This design was run with modified .lib files in place of the original ASAP7 PDK's. Gate delays, capacitances and power were changed (see the excerpt below), so these are not the results of the original ASAP7. The PDK's .lef, .gds and wire RC files are unchanged.

[config.mk]
export PLATFORM = asap7
export DESIGN_NAME = ram_dual_port_be
export DESIGN_NICKNAME = d
export VERILOG_FILES = /design/src/rtl/ram_dual_port_be.sv
export SDC_FILE = /design/constraint.sdc
export NUM_CORES = 1
export LEC_CHECK = 0
export ABC_AREA = 1
export BC_NLDM_LIB_FILES = /design/modified/asap7sc7p5t_AO_RVT_FF_nldm_211120.lib /design/modified/asap7sc7p5t_INVBUF_RVT_FF_nldm_220122.lib /design/modified/asap7sc7p5t_OA_RVT_FF_nldm_211120.lib /design/modified/asap7sc7p5t_SIMPLE_RVT_FF_nldm_211120.lib /design/modified/asap7sc7p5t_SEQ_RVT_FF_nldm_220123.lib
export BUFFER_PORTS_ARGS = -buffer_cell BUFx2_ASAP7_75t_R
export CAP_MARGIN = 20
export CORE_MARGIN = 1.5
export CORE_UTILIZATION = 45
export CORNER = BC
export DETAILED_ROUTE_END_ITERATION = 10
export PLACE_DENSITY = 0.67
export SLEW_MARGIN = 15
export SYNTH_ARGS = -nofsm -noshare
export SYNTH_HDL_FRONTEND = slang
export SYNTH_SLANG_ARGS = --single-unit
[constraint.sdc]
# times in ps, capacitances in fF
create_clock -name clk_i -period 590 [get_ports clk_i]
set_input_delay 29.5 -clock clk_i [delete_from_list [all_inputs] [get_ports clk_i]]
set_output_delay 29.5 -clock clk_i [all_outputs]
set_load 5 [all_outputs]
[src/rtl/ram_dual_port_be.sv]
`default_nettype none
// ============================================================================
// Module   : ram_dual_port_be
// Purpose  : Simple-dual-port RAM with one byte-enabled write port and one
//            independent, valid-qualified read port. A built-in clear
//            sequencer zeroes every word after reset or on request.
// Ports    : clk_i      - single clock, rising edge
//            rst_i      - synchronous reset, active-high
//            clear_i    - pulse: start zeroing all words (ignored while busy)
//            busy_o     - clear in progress; both ports ignored
//            wr_en_i    - write request
//            wr_addr_i  - write address
//            wr_be_i    - byte enables, bit k covers data[8k+7:8k]
//            wr_data_i  - write data
//            rd_en_i    - read request
//            rd_addr_i  - read address
//            rd_data_o  - read data, holds its value while rd_valid_o=0
//            rd_valid_o - one-cycle pulse per accepted read
// Options  : RAM_BYPASS_EN - when defined, a same-cycle read and write to the
//            same address return the merged write data (write-first);
//            otherwise the old word is returned (read-first).
// Revision : 1.0 - initial release
// ============================================================================
module ram_dual_port_be #(
    parameter int ADDRESS_WIDTH = 5,
    parameter int DATA_WIDTH    = 32,
    parameter int MEMORY_DEPTH  = 32,
    parameter int OUTPUT_REG    = 0
) (
    input  logic                      clk_i,
    input  logic                      rst_i,
    input  logic                      clear_i,
    output logic                      busy_o,
    input  logic                      wr_en_i,
    input  logic [ADDRESS_WIDTH-1:0]  wr_addr_i,
    input  logic [DATA_WIDTH/8-1:0]   wr_be_i,
    input  logic [DATA_WIDTH-1:0]     wr_data_i,
    input  logic                      rd_en_i,
    input  logic [ADDRESS_WIDTH-1:0]  rd_addr_i,
    output logic [DATA_WIDTH-1:0]     rd_data_o,
    output logic                      rd_valid_o
);

    localparam int                     c_BYTES     = DATA_WIDTH / 8;
    // One extra bit so a depth of exactly 2**ADDRESS_WIDTH is representable.
    localparam logic [ADDRESS_WIDTH:0] c_DEPTH     = (ADDRESS_WIDTH + 1)'(MEMORY_DEPTH);
    localparam logic [ADDRESS_WIDTH-1:0] c_LAST_ADDR = ADDRESS_WIDTH'(MEMORY_DEPTH - 1);

    localparam logic [0:0] c_ST_CLEAR = 1'b0;
    localparam logic [0:0] c_ST_READY = 1'b1;

    logic [DATA_WIDTH-1:0]    r_mem [MEMORY_DEPTH];
    logic [0:0]               r_state;
    logic                     r_busy;
    logic [ADDRESS_WIDTH-1:0] r_clr_addr;

    logic                     r_s1_valid;
    logic [DATA_WIDTH-1:0]    r_s1_data;

    logic                     w_ready;
    logic                     w_wr_in_range;
    logic                     w_rd_in_range;
    logic                     w_wr_fire;
    logic                     w_rd_fire;
    logic [DATA_WIDTH-1:0]    w_rd_word;

    assign w_ready       = (r_state == c_ST_READY);
    assign w_wr_in_range = ({1'b0, wr_addr_i} < c_DEPTH);
    assign w_rd_in_range = ({1'b0, rd_addr_i} < c_DEPTH);
    // Out-of-range writes are dropped; out-of-range reads still complete.
    assign w_wr_fire     = w_ready & wr_en_i & w_wr_in_range;
    assign w_rd_fire     = w_ready & rd_en_i;
    assign busy_o        = r_busy;

    // ------------------------------------------------------------------
    // Clear sequencer
    // ------------------------------------------------------------------
    always_ff @(posedge clk_i) begin
        if (rst_i) begin
            r_state    <= c_ST_CLEAR;
            r_busy     <= 1'b1;
            r_clr_addr <= '0;
        end else begin
            case (r_state)
                c_ST_CLEAR: begin
                    if (r_clr_addr == c_LAST_ADDR) begin
                        r_state    <= c_ST_READY;
                        r_busy     <= 1'b0;
                        r_clr_addr <= '0;
                    end else begin
                        r_clr_addr <= r_clr_addr + ADDRESS_WIDTH'(1);
                    end
                end
                default: begin
                    if (clear_i) begin
                        r_state    <= c_ST_CLEAR;
                        r_busy     <= 1'b1;
                        r_clr_addr <= '0;
                    end
                end
            endcase
        end
    end

    // ------------------------------------------------------------------
    // Storage: the clear sequencer owns the array while it runs. A write
    // coinciding with clear_i lands now and is zeroed by the sweep later.
    // ------------------------------------------------------------------
    always_ff @(posedge clk_i) begin
        if (!rst_i) begin
            if (r_state == c_ST_CLEAR) begin
                r_mem[r_clr_addr] <= '0;
            end else if (w_wr_fire) begin
                for (int k = 0; k < c_BYTES; k++) begin
                    if (wr_be_i[k]) begin
                        r_mem[wr_addr_i][8*k +: 8] <= wr_data_i[8*k +: 8];
                    end
                end
            end
        end
    end

    // ------------------------------------------------------------------
    // Read word selection
    // ------------------------------------------------------------------
`ifdef RAM_BYPASS_EN
    always_comb begin
        w_rd_word = w_rd_in_range ? r_mem[rd_addr_i] : '0;
        // w_wr_fire implies an in-range write address, so an address match
        // also implies an in-range read.
        if (w_wr_fire && (wr_addr_i == rd_addr_i)) begin
            for (int k = 0; k < c_BYTES; k++) begin
                if (wr_be_i[k]) begin
                    w_rd_word[8*k +: 8] = wr_data_i[8*k +: 8];
                end
            end
        end
    end
`else
    assign w_rd_word = w_rd_in_range ? r_mem[rd_addr_i] : '0;
`endif

    // ------------------------------------------------------------------
    // Read pipeline: data registers only load on a valid beat so the
    // output holds its last value between reads.
    // ------------------------------------------------------------------
    always_ff @(posedge clk_i) begin
        if (rst_i) begin
            r_s1_valid <= 1'b0;
            r_s1_data  <= '0;
        end else begin
            r_s1_valid <= w_rd_fire;
            if (w_rd_fire) begin
                r_s1_data <= w_rd_word;
            end
        end
    end

    generate
        if (OUTPUT_REG != 0) begin : g_out_reg
            logic                  r_s2_valid;
            logic [DATA_WIDTH-1:0] r_s2_data;

            always_ff @(posedge clk_i) begin
                if (rst_i) begin
                    r_s2_valid <= 1'b0;
                    r_s2_data  <= '0;
                end else begin
                    r_s2_valid <= r_s1_valid;
                    if (r_s1_valid) begin
                        r_s2_data <= r_s1_data;
                    end
                end
            end

            assign rd_valid_o = r_s2_valid;
            assign rd_data_o  = r_s2_data;
        end else begin : g_out_direct
            assign rd_valid_o = r_s1_valid;
            assign rd_data_o  = r_s1_data;
        end
    endgenerate

endmodule
`default_nettype wire

[asap7_excerpts/config.mk]
# Excerpt of asap7/config.mk
# The design's config.mk overrides what is set with ?=.
export DONT_USE_CELLS          = *x1p*_ASAP7* *xp*_ASAP7*
export DONT_USE_CELLS          += SDF* ICG*
export MIN_ROUTING_LAYER       ?= M2
export MIN_CLK_ROUTING_LAYER   ?= M4
export MAX_ROUTING_LAYER       ?= M7
[asap7_excerpts/tech.lef]
# Excerpt of asap7/lef/asap7_tech_1x_201209.lef
LAYER M2
  TYPE ROUTING ;
  DIRECTION HORIZONTAL ;
  WIDTH 0.018 ;
  PITCH 0.045 0.036 ;
END M2
LAYER M3
  TYPE ROUTING ;
  DIRECTION VERTICAL ;
  PITCH 0.036 ;
  WIDTH 0.018 ;
END M3
LAYER M4
  TYPE ROUTING ;
  DIRECTION HORIZONTAL ;
  PITCH 0.048 ;
  WIDTH 0.024 ;
END M4
LAYER M5
  TYPE ROUTING ;
  DIRECTION VERTICAL ;
  PITCH 0.048 ;
  WIDTH 0.024 ;
END M5
LAYER M6
  TYPE ROUTING ;
  DIRECTION HORIZONTAL ;
  PITCH 0.064 ;
  WIDTH 0.032 ;
END M6
LAYER M7
  TYPE ROUTING ;
  DIRECTION VERTICAL ;
  PITCH 0.064 ;
  WIDTH 0.032 ;
  TYPE ROUTING ;
  DIRECTION VERTICAL ;
END M7
# Excerpt of asap7/lef/asap7sc7p5t_28_R_1x_220121a.lef
SITE asap7sc7p5t
  CLASS CORE ;
  SIZE 0.054 BY 0.270 ;
END asap7sc7p5t
[asap7_excerpts/setRC.tcl]
# Excerpt of asap7/setRC.tcl
# kohm/um and fF/um, for estimates until the routed wires are extracted.
set_layer_rc -layer M2 -resistance 4.62311E-02 -capacitance 1.84542E-01
set_layer_rc -layer M3 -resistance 3.63251E-02 -capacitance 1.53955E-01
set_layer_rc -layer M4 -resistance 2.03083E-02 -capacitance 1.89434E-01
set_layer_rc -layer M5 -resistance 1.93005E-02 -capacitance 1.71593E-01
set_layer_rc -layer M6 -resistance 1.18619E-02 -capacitance 1.76146E-01
set_layer_rc -layer M7 -resistance 1.25311E-02 -capacitance 1.47030E-01
set_wire_rc -signal -resistance 3.23151E-02 -capacitance 1.73323E-01
set_wire_rc -clock -resistance 5.13971E-02 -capacitance 1.44549E-01
[asap7_excerpts/modified/cells.lib]
/* modified .lib (not the original values) */
/* Excerpt of the modified library that the flow read. Cells: for some kinds of gate, the type with
   the most total area after synthesis of the first run. It also covers part of the worst setup path
   after synthesis of the first run. Delay tables are given for some arcs of that path, cut to the
   rows and columns near its slews and loads. Further tables are examples, with their first few
   index points only. All files have the units and conditions of the first. Everything else is left
   out. */
/* /design/modified/asap7sc7p5t_AO_RVT_FF_nldm_211120.lib (modified) */
library (asap7sc7p5t_AO_RVT_FF_nldm_211120) {
  delay_model : table_lookup;
  capacitive_load_unit (1,ff);
  leakage_power_unit : "1pW";
  time_unit : "1ps";
  voltage_unit : "1V";
  nom_voltage : 0.77;
  lu_table_template (delay_template_7x7_x1) {
    variable_1 : input_net_transition;
    variable_2 : total_output_net_capacitance;
  }
  cell (AO21x1_ASAP7_75t_R) {
    area : 0.08748;
    leakage_power () {
      value : 69.7128;
    }
    pin (Y) {
      direction : output;
      function : "(A1 * A2) + (B)";
      timing () {
        related_pin : "A1";
        timing_sense : positive_unate;
        timing_type : combinational;
        cell_rise (delay_template_7x7_x1) {
          index_1 ("5, 10, 20");
          index_2 ("0.72, 1.44, 2.88");
          values ( \
            "17.966, 21.2804, 27.2169", \
            "19.2453, 22.565, 28.4937", \
            "21.3633, 24.7438, 30.7355" \
          );
        }
      }
    }
    pin (A1) {
      direction : input;
      capacitance : 0.81221;
    }
    pin (A2) {
      direction : input;
      capacitance : 0.830767;
    }
    pin (B) {
      direction : input;
      capacitance : 0.831147;
    }
  }
}
/* /design/modified/asap7sc7p5t_INVBUF_RVT_FF_nldm_220122.lib (modified) */
library (asap7sc7p5t_INVBUF_RVT_FF_nldm_211120) {
  lu_table_template (delay_template_7x7_x1) {
    variable_1 : input_net_transition;
    variable_2 : total_output_net_capacitance;
  }
  power_lut_template (power_template_7x7_x1) {
    variable_1 : input_transition_time;
    variable_2 : total_output_net_capacitance;
  }
  cell (BUFx2_ASAP7_75t_R) {
    area : 0.0729;
    leakage_power () {
      value : 102.635;
    }
    pin (Y) {
      direction : output;
      function : "A";
    }
    pin (A) {
      direction : input;
      capacitance : 0.617435;
    }
  }
  cell (BUFx4f_ASAP7_75t_R) {
    area : 0.11664;
    pin (Y) {
      direction : output;
      function : "A";
      timing () {
        related_pin : "A";
        timing_sense : positive_unate;
        timing_type : combinational;
        cell_rise (delay_template_7x7_x1) {
          index_1 ("40, 80");
          index_2 ("2.88, 5.76, 11.52");
          values ( \
            "20.6393, 23.0873, 27.4003", \
            "25.3719, 27.9189, 32.2532" \
          );
        }
        cell_fall (delay_template_7x7_x1) {
          index_1 ("20, 40, 80");
          index_2 ("2.88, 5.76, 11.52");
          values ( \
            "18.0928, 20.3058, 24.2019", \
            "22.7854, 25.1571, 29.1697", \
            "29.3519, 31.9226, 36.1231" \
          );
        }
      }
    }
    pin (A) {
      direction : input;
      capacitance : 1.16625;
    }
  }
  cell (INVx1_ASAP7_75t_R) {
    area : 0.04374;
    leakage_power () {
      value : 34.5732;
    }
    pin (Y) {
      direction : output;
      function : "!A";
      timing () {
        related_pin : "A";
        timing_sense : negative_unate;
        timing_type : combinational;
        cell_rise (delay_template_7x7_x1) {
          index_1 ("5, 10");
          index_2 ("0.72, 1.44");
          values ( \
            "7.82505, 10.8004", \
            "10.0519, 13.3341" \
          );
        }
      }
      internal_power () {
        related_pin : "A";
        rise_power (power_template_7x7_x1) {
          index_1 ("5, 10");
          index_2 ("0.72, 1.44, 2.88");
          values ( \
            "0.184215, 0.189724, 0.194245", \
            "0.177367, 0.180683, 0.184039" \
          );
        }
      }
    }
    pin (A) {
      direction : input;
      capacitance : 0.861482;
    }
  }
}
/* /design/modified/asap7sc7p5t_OA_RVT_FF_nldm_211120.lib (modified) */
library (asap7sc7p5t_OA_RVT_FF_nldm_211120) {
  lu_table_template (delay_template_7x7_x1) {
    variable_1 : input_net_transition;
    variable_2 : total_output_net_capacitance;
  }
  power_lut_template (power_template_7x7_x1) {
    variable_1 : input_transition_time;
    variable_2 : total_output_net_capacitance;
  }
  cell (OAI21x1_ASAP7_75t_R) {
    area : 0.11664;
    leakage_power () {
      value : 147.435;
    }
    pin (Y) {
      direction : output;
      function : "(!A1 * !A2) + (!B)";
      timing () {
        related_pin : "A2";
        timing_sense : negative_unate;
        timing_type : combinational;
        cell_rise (delay_template_7x7_x1) {
          index_1 ("5, 10, 20");
          index_2 ("0.72, 1.44, 2.88");
          values ( \
            "7.47004, 9.31039, 12.9302", \
            "8.621, 10.4875, 14.1234", \
            "10.4099, 12.5418, 16.4726" \
          );
        }
      }
      internal_power () {
        related_pin : "B";
        when : "(!A1 * A2)";
        rise_power (power_template_7x7_x1) {
          index_1 ("5, 10");
          index_2 ("0.72, 1.44, 2.88");
          values ( \
            "0.67698, 0.69007, 0.708276", \
            "0.661297, 0.669196, 0.685886" \
          );
        }
      }
    }
    pin (A1) {
      direction : input;
      capacitance : 1.20203;
    }
    pin (A2) {
      direction : input;
      capacitance : 1.04655;
    }
    pin (B) {
      direction : input;
      capacitance : 1.33752;
    }
  }
}
/* /design/modified/asap7sc7p5t_SIMPLE_RVT_FF_nldm_211120.lib (modified) */
library (asap7sc7p5t_SIMPLE_RVT_FF_nldm_250407) {
  lu_table_template (delay_template_7x7) {
    variable_1 : input_net_transition;
    variable_2 : total_output_net_capacitance;
  }
  cell (AND2x2_ASAP7_75t_R) {
    area : 0.08748;
    cell_leakage_power : 168.157;
    leakage_power () {
      value : 168.157;
    }
    pin (Y) {
      direction : output;
      function : "(A * B)";
      timing () {
        related_pin : "A";
        timing_sense : positive_unate;
        timing_type : combinational;
        cell_rise (delay_template_7x7) {
          index_1 ("5, 10, 20");
          index_2 ("1.44, 2.88, 5.76");
          values ( \
            "24.1887, 28.3305, 35.4752", \
            "25.8032, 29.9411, 37.0763", \
            "28.6846, 32.8444, 40.0008" \
          );
        }
      }
    }
    pin (A) {
      direction : input;
      capacitance : 0.554216;
    }
    pin (B) {
      direction : input;
      capacitance : 0.565471;
    }
  }
  cell (NAND2x1_ASAP7_75t_R) {
    area : 0.08748;
    cell_leakage_power : 79.5949;
    leakage_power () {
      value : 79.5949;
    }
    pin (Y) {
      direction : output;
      function : "(!A) + (!B)";
    }
    pin (A) {
      direction : input;
      capacitance : 1.2732;
    }
    pin (B) {
      direction : input;
      capacitance : 1.27505;
    }
  }
  cell (NAND2x2_ASAP7_75t_R) {
    area : 0.1458;
    pin (Y) {
      direction : output;
      function : "(!A) + (!B)";
      timing () {
        related_pin : "A";
        timing_sense : negative_unate;
        timing_type : combinational;
        cell_rise (delay_template_7x7) {
          index_1 ("20, 40");
          index_2 ("2.88, 5.76, 11.52, 23.04");
          values ( \
            "21.8358, 27.9627, 39.5074, 62.3623", \
            "29.0583, 37.0478, 49.9403, 72.8312" \
          );
        }
      }
    }
    pin (A) {
      direction : input;
      capacitance : 2.47693;
    }
    pin (B) {
      direction : input;
      capacitance : 2.62168;
    }
  }
  cell (NOR2x1_ASAP7_75t_R) {
    area : 0.08748;
    cell_leakage_power : 40.3682;
    leakage_power () {
      value : 40.3682;
    }
    pin (Y) {
      direction : output;
      function : "(!A * !B)";
    }
    pin (A) {
      direction : input;
      capacitance : 1.23107;
    }
    pin (B) {
      direction : input;
      capacitance : 1.24773;
    }
  }
  cell (NOR2x2_ASAP7_75t_R) {
    area : 0.1458;
    pin (Y) {
      direction : output;
      function : "(!A * !B)";
      timing () {
        related_pin : "A";
        timing_sense : negative_unate;
        timing_type : combinational;
        cell_rise (delay_template_7x7) {
          index_1 ("5, 10, 20, 40");
          index_2 ("5.76, 11.52");
          values ( \
            "17.6573, 28.1583", \
            "19.4787, 30.0131", \
            "22.8052, 33.4389", \
            "27.6803, 39.783" \
          );
        }
      }
    }
    pin (A) {
      direction : input;
      capacitance : 2.38239;
    }
    pin (B) {
      direction : input;
      capacitance : 2.51604;
    }
  }
  cell (OR3x2_ASAP7_75t_R) {
    area : 0.10206;
    pin (Y) {
      direction : output;
      function : "(A) + (B) + (C)";
      timing () {
        related_pin : "C";
        timing_sense : positive_unate;
        timing_type : combinational;
        cell_fall (delay_template_7x7) {
          index_1 ("10, 20");
          index_2 ("2.88, 5.76, 11.52, 23.04");
          values ( \
            "31.0664, 36.2524, 44.9786, 60.5754", \
            "32.9314, 38.125, 46.8406, 62.4528" \
          );
        }
      }
    }
    pin (A) {
      direction : input;
      capacitance : 0.765848;
    }
    pin (B) {
      direction : input;
      capacitance : 0.717367;
    }
    pin (C) {
      direction : input;
      capacitance : 0.752787;
    }
  }
  cell (OR4x1_ASAP7_75t_R) {
    area : 0.10206;
    cell_leakage_power : 68.973;
    leakage_power () {
      value : 68.973;
    }
    pin (Y) {
      direction : output;
      function : "(A) + (B) + (C) + (D)";
    }
    pin (A) {
      direction : input;
      capacitance : 0.768608;
    }
    pin (B) {
      direction : input;
      capacitance : 0.717965;
    }
    pin (C) {
      direction : input;
      capacitance : 0.716431;
    }
    pin (D) {
      direction : input;
      capacitance : 0.737618;
    }
  }
}
/* /design/modified/asap7sc7p5t_SEQ_RVT_FF_nldm_220123.lib (modified) */
library (asap7sc7p5t_SEQ_RVT_FF_nldm_220123) {
  lu_table_template (delay_template_7x7) {
    variable_1 : input_net_transition;
    variable_2 : total_output_net_capacitance;
  }
  power_lut_template (passive_power_template_7x1) {
    variable_1 : input_transition_time;
  }
  cell (DFFHQNx1_ASAP7_75t_R) {
    area : 0.2916;
    leakage_power () {
      value : 271.256;
    }
    pin (QN) {
      direction : output;
      function : "IQN";
      timing () {
        related_pin : "CLK";
        timing_sense : non_unate;
        timing_type : rising_edge;
        cell_fall (delay_template_7x7) {
          index_1 ("5, 10");
          index_2 ("0.72, 1.44, 2.88");
          values ( \
            "36.4097, 40.4416, 46.969", \
            "38.133, 42.1683, 48.6973" \
          );
        }
      }
    }
    pin (CLK) {
      direction : input;
      capacitance : 0.480249;
      internal_power () {
        when : "(!D * !QN)";
        fall_power (passive_power_template_7x1) {
          index_1 ("5, 10, 20");
          values ( \
            "1.04381, 1.03539, 1.02789" \
          );
        }
      }
    }
    pin (D) {
      direction : input;
      capacitance : 0.571642;
    }
    ff (IQN,IQNN) {
      clocked_on : "CLK";
      next_state : "!D";
    }
  }
}
Results with the modified .lib:
# == Cells and area after synthesis of the first run, for the excerpt's cell types ==
# synth_cells_by_type
cell,count,area_um2
DFFHQNx1,1064,310.262
OAI21x1,2315,270.022
INVx1,1079,47.195
AO21x1,453,39.628
BUFx2,519,37.835
NOR2x1,394,34.467
AND2x2,168,14.697
OR4x1,128,13.064
BUFx4f,31,3.616
OR3x2,32,3.266
NAND2x1,37,3.237
NAND2x2,1,0.146
NOR2x2,1,0.146
types not in the excerpt (14),642,83.616
all cells,6864,861.197

# == Slew, load and delay along the worst setup path after synthesis of the first run ==
# Ideal clock, no wire load.
# synth_launch
path_kind,reg-to-reg
launch_clk_at_ps,0.0
# synth_arcs
cell,pins,edges,in_slew_ps,fanout,load_cap_fF,cell_delay_ps
DFFHQNx1,CLK to QN,rise to fall,0.0,1,1.42,38.6
BUFx6f,A to Y,fall to fall,19.5,10,12.04,21.5
NOR2x2,A to Y,fall to rise,14.3,8,10.19,29.0
OAI21x1,B to Y,rise to fall,48.7,4,6.45,29.4
NAND2x2,A to Y,fall to rise,39.6,7,8.48,43.0
BUFx4f,A to Y,rise to rise,54.1,10,10.00,28.0
OAI21x1,A2 to Y,rise to fall,19.6,8,6.67,20.7
BUFx6f,A to Y,fall to fall,34.6,10,7.47,22.9
OR3x2,C to Y,fall to fall,11.0,5,6.10,37.0
BUFx4f,A to Y,fall to fall,24.1,10,10.47,24.5
OAI21x1,A2 to Y,fall to rise,17.1,1,1.34,11.7
OAI21x1,B to Y,rise to fall,17.1,1,0.57,8.5
# synth_path_end
arrival_ps,314.6
required_time_ps,577.3
setup_slack_ps,262.6

Results with the modified .lib:
==> results.md, run 1 <==
- Overall die width: ~47 um
- Setup ws final: ~110 ps
- Unrepaired setup endpoints after global routing: no
- Detailed-route vias per instance: ~8.7
- Worst R2R End: r_mem[11][31]
- Result of the run: completed
- Total number of placement rows: approximately 160
- Starting density of the core: 45.35%
- Start of the worst register-to-register path: r_state
- Tightest Hold Check Type: in2reg
- Logic depth of the worst register-to-register path: 9
- Routed len/inst: 3.183 um
- Growth of design area from synthesis to finish: 0.8769%
- Final setup violating endpoints: 0
- Final TNS setup: 0 ps
- Clock edge transition at the registers on the reported setup and hold paths: 18 ps
- Max-capacitance violation count: 0
- H-tree depth reported by CTS: 2
- Average footprint of a synthesized cell: approximately 0.13 um^2
- # clock sinks: 1064
- Diode count: 0
- Register area: around 310 um^2
- Number of design rule violations left after detail routing: 0
- Kind of capture point of the worst setup path: flop
- Dpl cells: 6797
- Slew at the pin closest to its max-slew limit: ~260 ps
- Crit path time final: ~480 ps
- Fmax achieved: ~2.1 GHz
- Area enclosed by the die boundary: 2185 um^2
- Number of fill cells in the layout: between 9000 and 10000
- Global-route congestion overflow total: 0
- Fin. Hold Viols: 0
- Post-Syn Nets: between 6000 and 7000
- Static power due to leakage: 818.8 nW
- Final wirelength: 22030 um
- Total of flip-flops plus latches after synthesis: around 1100
- Chip height: about 47 um
- Final std cells w/o fill: approximately 6900
- Share of layout cells above drive strength 1: approximately 15%
- Worst Path Max Fanout: 32
- Hold-critical path depth: 5
- Total of cells resized after clock tree synthesis: 0
- Multi-input logic area: ~440 um^2
- Final HPWL DP: around 14000 um
- Count of yosys warnings during synthesis: 1
- Crit path kind: reg2reg
- Wire length of the first global-routing pass: ~32000 um
- Arr. time, crit path: approximately 540 ps
- Endpoint with the worst hold slack: r_mem[22][21]
- Std-Cell Core Area: between 1500 and 2000 um^2
- Proportion of synthesized chip area in sequential cells: a little over a third
- Quantity of I/O buffers inserted on ports: 84
- Overall global routing resource usage: a little under an eighth
- Relative slew slack: about a fifth
- Clock latency reported for the late side of the worst-skew pair: between 80 and 90 ps
- Vias in the first global route: 51040
- Worst vdd rail ir drop: around 0.0068 V
- Total chip power: approximately 7.0 mW
- Net count reported at finish: 6530
- Number of pins exceeding their max-slew limit in the final report: 0
- Start point of the worst min-delay path: wr_data_i[21]
- Count of antenna-violating nets left after detailed routing: 0
- Root buffer selected by CTS: BUFx16f
- First drt pass iteration count: 4
- Number of distinct library cell variants in the gate-level netlist after synthesis: 27
- Share of the cycle needed by the critical path after routing: approximately four fifths
- Number of buffers inserted to repair setup after CTS: 0
- Maximum number of pins on one net before global-route repair: 100
- Placement-stage worst setup slack: ~140 ps
- Starting DRC count in detailed routing: 857
- Routability congestion estimate from global placement: about 0.59
- Cts bufs inserted: 51
- CTS tree: done
- # IOs: 85
- Post-Synthesis Cell Area: 861.2 um^2
- Longest Clk Path Bufs: 3
- Routed via count: between 50000 and 60000
- Power per cell area: 8027 nW/um^2
- Register-to-Register Setup Slack: 113 ps
- Gate count after technology mapping: just under 7000
- Required time of the critical path: about 650 ps
- Startpoint kind of the worst setup timing path: flop
- Setup Skew: approximately 10 ps
- Count of hold buffers inserted by post-cts repair: 31
## logic make-up (layout without fill, tap and decap cells)
logic type / Yosys count / in the layout / share of synthesized area [%]
compound gates: 3227 / 3227 / 43.31
buf+inv: 1808 / 1461 / 12.61
flops: 1064 / 1064 / 36.03
simple gates: 765 / 765 / 8.057
## stage by stage
step	area (um^2)	utilization, %	hold WS (ps)
floorplan	861.2	-	35.08
global placement	838.9	44.18	50.43
detailed placement	838.9	44.18	50.90
CTS	868.4	45.73	0.2097
global route	868.7	45.75	5.478
finish	868.7	45.75	7.088
## critical path, cell delays in order (launching register included)
cell and delay, ps:
DFFHQNx1 40, BUFx3 26, NOR2x2 34, OAI21x1 31
NAND2x2 58, NOR2x1 35, OAI21x1 62, OR3x2 85
OAI21x1 19, OAI21x1 9
## worst max-delay path by stage
| stage | start | endpoint | slack [ps] | cells after the start |
|---|---|---|---|---|
| 5_1_grt | r_state | r_mem[11][28] | 102 | 9 |
| 4_1_cts | r_state | r_mem[11][27] | 128 | 9 |
| 2_1_floorplan | r_state | r_mem[7][24] | 263 | 11 |
| 6_report | r_state | r_mem[11][31] | 113 | 9 |
| 3_5_place_dp | r_state | r_mem[11][26] | 135 | 9 |
| 3_3_place_gp | r_state | r_mem[31][31] | 136 | 8 |
## state kept, by name, summed over array words and instances, names as in the netlist
| register | count |
|---|---|
| r_mem | 1024 |
| rd_data_o | 32 |
| r_clr_addr | 5 |
| busy_o | 1 |
| r_state | 1 |
| rd_valid_o | 1 |
## routing by layer
layer  vias to the layer above  wire (um)  GRT usage [%]
M1                       21860          -              -
M2                       34160       8387          28.56
M3                        3619      10670          23.52
M4                         220       2596          3.109
M5                           4        379          1.437
M6                           0          1              0
M7                           -          0              0
## final cells by class
class / count / share of cell area (%)
Clock inverter: 14 / 0.1712
Tap cell: 403 / 1.353
Inverter: 1079 / 5.449
Multi-Input combinational cell: 3992 / 51.14
Sequential cell: 1064 / 35.71
Timing Repair Buffer: 291 / 3.212
Clock buffer: 77 / 2.966
## power breakdown
group / internal, mW / leakage (nW) / switching, mW
sequential: 3.90 / 316 / 0.00576
combinational: 0.296 / 471 / 0.415
clock: 1.40 / 31.6 / 0.959
## synth_stat cells
library cell	instances	area, um^2
OA221x2	85	19.83
OA21x2	238	24.29
BUFx6f	71	10.35
AND2x2	168	14.70
NAND2x2	1	0.1458
NOR2x2	1	0.1458
AOI22x1	4	0.5832
BUFx2	519	37.84
OA211x2	1	0.1166
BUFx4f	31	3.616
INVx1	1079	47.20
OAI21x1	2315	270.0
BUFx3	103	9.010
AOI211x1	1	0.1750
AO21x1	453	39.63
NAND2x1	37	3.237
AND3x1	3	0.2624
BUFx5	3	0.3499
DFFHQNx1	1064	310.3
OA22x2	1	0.1458
BUFx4	2	0.2041
OR3x2	32	3.266
OAI22x1	108	15.75
AOI21x1	21	2.449
OR4x1	128	13.06
AND4x1	1	0.1021
NOR2x1	394	34.47
## placed cells by master (no fill, tap or decap), drive strengths merged
cell and instances:
AOI22 4, OR3 32, OAI22 108, OA211 1
AOI211 1, INV 1091, OA221 85, OR4 128
NOR2 395, AO21 453, OAI21 2315, AOI21 21
AND4 1, AND3 3, AND2 168, CKINVDC 2
OA22 1, OA21 238, DFFHQN 1064, BUF 368
NAND2 38
Power figures use the tool's default switching activity.
==> run 2: changes to the inputs <==
==> constraint.sdc (replaced) <==
# times in ps, capacitances in fF
create_clock -name clk_i -period 449 [get_ports clk_i]
set_input_delay 22.45 -clock clk_i [delete_from_list [all_inputs] [get_ports clk_i]]
set_output_delay 22.45 -clock clk_i [all_outputs]
set_load 5 [all_outputs]
Results with the modified .lib:
==> results.md, run 2 (synthesis gave the netlist of run 1 again) <==
- Routed len/inst: 3.095 um (-2.8%)
- Power per cell area: 10610 nW/um^2 (+32%)
- Clock edge transition at the registers on the reported setup and hold paths: 17 ps (about the same)
- Net count reported at finish: 6651 (+1.9%)
- Start point of the worst min-delay path: wr_data_i[29]
- Utilization of the core after routing: 46.44% (+0.69 points)
- Most flops, register: r_mem
- Growth of design area from synthesis to finish: 2.396%
- H-tree depth reported by CTS: 2 (unchanged)
- Share of the cycle needed by the critical path after routing: 97.39% (+16 points)
- Vias in the first global route: 51470 (+0.84%)
- Setup Skew: 10.63 ps (+0.4722 ps)
- Detailed-route vias per instance: 8.582 (-0.79%)
- Placement-stage worst setup slack: 31.72 ps (-103.5 ps)
- Worst path most repeated cell: OAI21x1
- Worst vdd rail ir drop: 0.008782 V (+28%)
- # IOs: 85 (unchanged)
- Cts bufs inserted: 51 (unchanged)
- Final TNS setup: 0 ps (unchanged)
- Fin. Hold Viols: 0 (unchanged)
- Clock latency reported for the late side of the worst-skew pair: 82 ps (about the same)
- Slew at the pin closest to its max-slew limit: 268.7 ps (+12.52 ps)
- Kind of capture point of the worst setup path: flop
- Number of pins exceeding their max-slew limit in the final report: 0 (unchanged)
- # clock sinks: 1064 (unchanged)
- Flip-flop count of the largest register, all copies and words added: 1024 (unchanged)
- Total of cells resized after clock tree synthesis: 0 (unchanged)
- Unrepaired setup endpoints after global routing: no
- Arr. time, crit path: 499 ps (-38 ps)
- Area enclosed by the die boundary: 2185 um^2 (unchanged)
- Multi-input logic area: 444.2 um^2 (unchanged)
- Overall global routing resource usage: 11.53% (-0.12 points)
- Diode count: 0 (unchanged)
- Number of buffers inserted to repair setup after CTS: 0 (unchanged)
- Fmax achieved: 2.287 GHz (+9.2%)
- Maximum number of pins on one net before global-route repair: 109 (+9.0%)
- Quantity of I/O buffers inserted on ports: 84 (unchanged)
- Startpoint kind of the worst setup timing path: flop
- Slowest CP cell: OR3x2
- Final setup violating endpoints: 0 (unchanged)
- Starting density of the core: 45.35% (unchanged)
- Critical Path Source: r_state
- Crit path time final: 437.3 ps (-40.04 ps)
- Chip height: 46.75 um (unchanged)
- First drt pass iteration count: 4 (unchanged)
- Routed length on M3: 10470 um (-1.9%)
- Final wirelength: 21800 um (-1.0%)
- Wl on M2: 8491 um (+1.2%)
- Most used cells in the layout excluding fill and tap cells: OAI21x1 (2315), INVx1 (1073), DFFHQNx1 (1064)
- Register area: 310.3 um^2 (unchanged)
- Starting DRC count in detailed routing: 1093 (+28%)
- Crit path kind: reg2reg
- Share of layout cells above drive strength 1: 16.11% (+1.6 points)
- Worst Path Max Fanout: 17 (-47%)
- Start of the worst register-to-register path: r_state
- Peak per-stage delay on the critical path: 62 ps (-23 ps)
- Final HPWL DP: 14680 um (+3.6%)
- Commonest non-fill, non-tap cell in the layout: OAI21x1
- Count of antenna-violating nets left after detailed routing: 0 (unchanged)
- Root buffer selected by CTS: BUFx16f
- Overall die width: 46.75 um (unchanged)
- M4 routed wirelength: 2595 um (about the same)
- Number of design rule violations left after detail routing: 0 (unchanged)
- Tightest Hold Check Type: in2reg
- Total number of placement rows: 161 (unchanged)
- Relative slew slack: 16.02% (-3.9 points)
- Result of the run: completed
- Routability congestion estimate from global placement: 0.5870 (about the same)
- CTS tree: done
- Max-capacitance violation count: 0 (unchanged)
- Wire length of the first global-routing pass: 31820 um (-0.31%)
- Std-Cell Core Area: 1899 um^2 (unchanged)
- Setup ws final: 11.70 ps (-101.0 ps)
- Global-route congestion overflow total: 0 (unchanged)
- Longest Clk Path Bufs: 3 (unchanged)
- List of cells traversed by the critical path: NOR2x2, OAI21x1, NAND2x2, NOR2x1, OAI21x1, OR3x2, BUFx6f, OAI21x1, OAI21x1
- Count of hold buffers inserted by post-cts repair: 61 (+97%)
- Routed via count: 60440 (+0.97%)
- Number of fill cells in the layout: 9233 (+1.1%)
- Required time of the critical path: 511 ps (-139 ps)
- Static power due to leakage: 838.3 nW (+2.4%)
run 2: area by class of cell:
| class | count | share of cell area [%] |
|---|---|---|
| well taps | 403 | 1.333 |
| repair buffers | 412 | 4.434 |
| clock inverters | 10 | 0.07606 |
| multi-input cells | 3992 | 50.38 |
| flip-flops and latches | 1064 | 35.18 |
| inverters | 1079 | 5.369 |
| clock buffers | 83 | 3.227 |
run 2: stage by stage:
stage / power (mW) / hold WS (ps) / instance area, um^2 / instances
detailed placement: 6.227 / 44.05 / 848.3 / 6889
floorplan: 6.102 / 28.03 / 861.2 / 6864
CTS: 9.350 / 0.1906 / 881.8 / 7043
finish: 9.355 / 9.723 / 881.8 / 7043
global route: 9.464 / 3.413 / 881.8 / 7043
global placement: 6.226 / 45.34 / 848.3 / 6889
run 2: worst max-delay path: cells and delay by family (launching register included):
kind,cells,cell delay [ps]
AOI/OAI and AO/OA,4,107
buffers and inverters,1,30
DFF,1,51
and+or+nand+nor,4,194
run 2: layer usage:
layer / GRT usage (%) / vias to the layer above / part of all wire (%)
M1: - / 22100 / -
M2: 29.01 / 34380 / 39
M3: 23.13 / 3757 / 48
M4: 2.854 / 198 / 12
M5: 0.9995 / 10 / 1.1
M6: 0.01940 / 0 / 0.032
M7: 0 / - / 0
run 2: where the power goes:
group / internal, mW / leakage [nW] / switching [mW]
Sequential: 5.12 / 316 / 0.00761
Clock: 2.03 / 34.6 / 1.25
Combinational: 0.389 / 488 / 0.553
run 2: final timing paths:
path	cells after the start	endpoint	slack (ps)
hold reg to reg	3	r_mem[21][19]	51
setup reg to reg	9	r_mem[29][8]	12
setup / recovery	9	r_mem[29][8]	12
hold / removal	5	r_mem[15][29]	10
==> run 3: changes to the inputs <==
--- a/config.mk
+++ b/config.mk
@@ -13,7 +13,7 @@
 export CORE_UTILIZATION = 45
 export CORNER = BC
 export DETAILED_ROUTE_END_ITERATION = 10
-export PLACE_DENSITY = 0.67
+export PLACE_DENSITY = 0.69
 export SLEW_MARGIN = 15
 export SYNTH_ARGS = -nofsm -noshare
 export SYNTH_HDL_FRONTEND = slang
==> constraint.sdc (replaced) <==
# times in ps, capacitances in fF
create_clock -name clk_i -period 368 [get_ports clk_i]
set_input_delay 18.4 -clock clk_i [delete_from_list [all_inputs] [get_ports clk_i]]
set_output_delay 18.4 -clock clk_i [all_outputs]
set_load 5 [all_outputs]
Results with the modified .lib:
==> results.md, run 3 (synthesis gave the netlist of run 1 again) <==
- H-tree depth reported by CTS: 2 (unchanged)
- Crit path kind: reg2reg
- Routed length on M3: 10320 um (-1.3%)
- Overall die width: 46.75 um (unchanged)
- List of cells traversed by the critical path: NOR2x2, OAI21x1, NAND2x2, BUFx6f, NOR2x1, OAI21x1, BUFx3, OR4x1, OAI21x1
- Dpl cells: 6957 (+0.99%)
- Root buffer selected by CTS: BUFx16f
- Most used cells in the layout excluding fill and tap cells: OAI21x1 (2315), INVx1 (1073), DFFHQNx1 (1064)
- Maximum number of pins on one net before global-route repair: 129 (+18%)
- Flip-flop count of the largest register, all copies and words added: 1024 (unchanged)
- Setup Skew: 12.32 ps (+1.686 ps)
- # clock sinks: 1064 (unchanged)
- Total chip power: 11.57 mW (+24%)
- # IOs: 85 (unchanged)
- Wire length of the first global-routing pass: 31720 um (-0.31%)
- Share of layout cells above drive strength 1: 17.48% (+1.4 points)
- Overall global routing resource usage: 11.44% (-0.091 points)
- Required time of the critical path: 430 ps (-81 ps)
- Start of the worst register-to-register path: r_state
- Slowest CP cell: OR4x1
- Count of antenna-violating nets left after detailed routing: 0 (unchanged)
- Register-to-Register Setup Slack: 8 ps (-4 ps)
- Fmax achieved: 2.777 GHz (+21%)
- Growth of design area from synthesis to finish: 4.319%
- Diode count: 0 (unchanged)
- Result of the run: completed
- Routed via count: 60890 (+0.74%)
- Most flops, register: r_mem
- Starting DRC count in detailed routing: 1055 (-3.5%)
- Share of the cycle needed by the critical path after routing: 97.87% (+0.47 points)
- Final std cells w/o fill: 7149 (+1.5%)
- Net count reported at finish: 6753 (+1.5%)
- Placement-stage worst setup slack: 7.142 ps (-24.58 ps)
- Area enclosed by the die boundary: 2185 um^2 (unchanged)
- Vias in the first global route: 51970 (+0.98%)
- Worst vdd rail ir drop: 0.01051 V (+20%)
- Wl on M2: 8186 um (-3.6%)
- End of the critical path: r_mem[6][13]
- Critical Path Source: r_state
- Utilization of the core after routing: 47.31% (+0.87 points)
- Starting density of the core: 45.35% (unchanged)
- Unrepaired setup endpoints after global routing: no
- Startpoint kind of the worst setup timing path: flop
- Global-route congestion overflow total: 0 (unchanged)
- Relative slew slack: 14.89% (-1.1 points)
- Final TNS setup: 0 ps (unchanged)
- Final setup violating endpoints: 0 (unchanged)
- Crit path time final: 360.1 ps (-77.15 ps)
- Kind of capture point of the worst setup path: flop
- Final wirelength: 21550 um (-1.2%)
- Max-capacitance violation count: 0 (unchanged)
- Slew at the pin closest to its max-slew limit: 272.4 ps (+3.620 ps)
- Worst R2R End: r_mem[6][13]
- Static power due to leakage: 870.5 nW (+3.8%)
- Std-Cell Core Area: 1899 um^2 (unchanged)
- Logic depth of the worst register-to-register path: 9 (unchanged)
- Cts bufs inserted: 52 (+2.0%)
- Arr. time, crit path: 422 ps (-77 ps)
- Setup ws final: 7.850 ps (-3.851 ps)
- Chip height: 46.75 um (unchanged)
- Power per cell area: 12880 nW/um^2 (+21%)
- Peak per-stage delay on the critical path: 67 ps (+5 ps)
- M4 routed wirelength: 2789 um (+7.5%)
- Number of pins exceeding their max-slew limit in the final report: 0 (unchanged)
- Number of fill cells in the layout: 9139 (-1.0%)
- Detailed-route vias per instance: 8.517 (-0.76%)
- Worst Path Max Fanout: 15 (-2)
- Quantity of I/O buffers inserted on ports: 84 (unchanged)
- Commonest non-fill, non-tap cell in the layout: OAI21x1
- First drt pass iteration count: 4 (unchanged)
- Routed len/inst: 3.014 um (-2.6%)
- Clock latency reported for the late side of the worst-skew pair: 84 ps (+2 ps)
- Tightest Hold Check Type: in2reg
- Longest Clk Path Bufs: 3 (unchanged)
- Worst path most repeated cell: OAI21x1
- Clock edge transition at the registers on the reported setup and hold paths: 16 ps (about the same)
- Final HPWL DP: 14410 um (-1.9%)
- Number of design rule violations left after detail routing: 0 (unchanged)
- Routability congestion estimate from global placement: 0.5901 (+0.53%)
- Total number of placement rows: 161 (unchanged)
- CTS tree: done
- Fin. Hold Viols: 0 (unchanged)
run 3: changes by cell type in the layout (fill, tap and decap cells not counted), moves of 3 or more:
cell / before / now
BUFx2: 146 / 174
OR4x2: 0 / 3
BUFx12: 13 / 7
BUFx8: 13 / 8
BUFx6f: 80 / 132
BUFx24: 50 / 65
BUFx3: 187 / 201
OR4x1: 128 / 125
OR3x2: 32 / 25
OR3x4: 0 / 7
run 3: per-layer routing:
metal | GRT usage, % | vias to the layer above | part of all wire (%)
M1 | - | 22310 | -
M2 | 28.94 | 34460 | 38
M3 | 22.88 | 3932 | 48
M4 | 2.809 | 186 | 13
M5 | 0.9370 | 4 | 1.1
M6 | 0 | 0 | 0.019
M7 | 0 | - | 0
run 3: critical path, delay by kind of cell, from the launching register on:
kind,cells,cell delay (ps)
compound gates,3,68
buf+inv,2,68
simple gates,4,139
flops,1,52
run 3: power breakdown:
part / leakage, nW / internal (mW) / switching, mW / total (mW)
sequential: 316 / 6.25 / 0.00985 / 6.26
combinational: 518 / 0.496 / 0.678 / 1.18
clock: 36.1 / 2.55 / 1.58 / 4.13
total: 871 / 9.30 / 2.27 / 11.6
run 3: area by class of cell:
cell class                 instances  area (um^2)  share of cell area [%]
tap                              403        11.75                   1.308
clock inverter                    18        1.852                  0.2061
inverter                        1079        47.34                   5.270
timing repair buffer             513        53.74                   5.982
multi-input combinational       3992        444.5                   49.48
sequential                      1064        310.3                   34.54
clock buffer                      80        28.96                   3.223
run 3: how the worst min path moves through the flow:
stage	startpoint	end	slack (ps)	cells past startpoint
CTS	wr_data_i[14]	r_mem[14][14]	0.1	5
finish	wr_data_i[28]	r_mem[11][28]	7	5
floorplan	rd_en_i	rd_valid_o	24	1
global placement	rd_en_i	rd_valid_o	40	2
detailed placement	rd_en_i	rd_valid_o	40	2
global route	wr_data_i[14]	r_mem[14][14]	6	5
run 3: repair_timing:
| item | in CTS | in global routing |
|---|---|---|
| gates resized for setup | 0 | 10 |
| hold endpoints to repair | 933 | 0 |
| hold buffers | 87 | 0 |
| pin swaps | 1 | 3 |
| setup endpoints to repair | 4 | 130 |
| setup buffers | 0 | 7 |
run 3: metrics by stage:
step | instance area (um^2) | hold WS [ps]
6_report | 898.4 | 6.806
3_3_place_gp | 860.3 | 40.42
5_1_grt | 898.4 | 5.598
3_5_place_dp | 860.3 | 39.78
4_1_cts | 897.5 | 0.1423
2_1_floorplan | 861.2 | 23.98
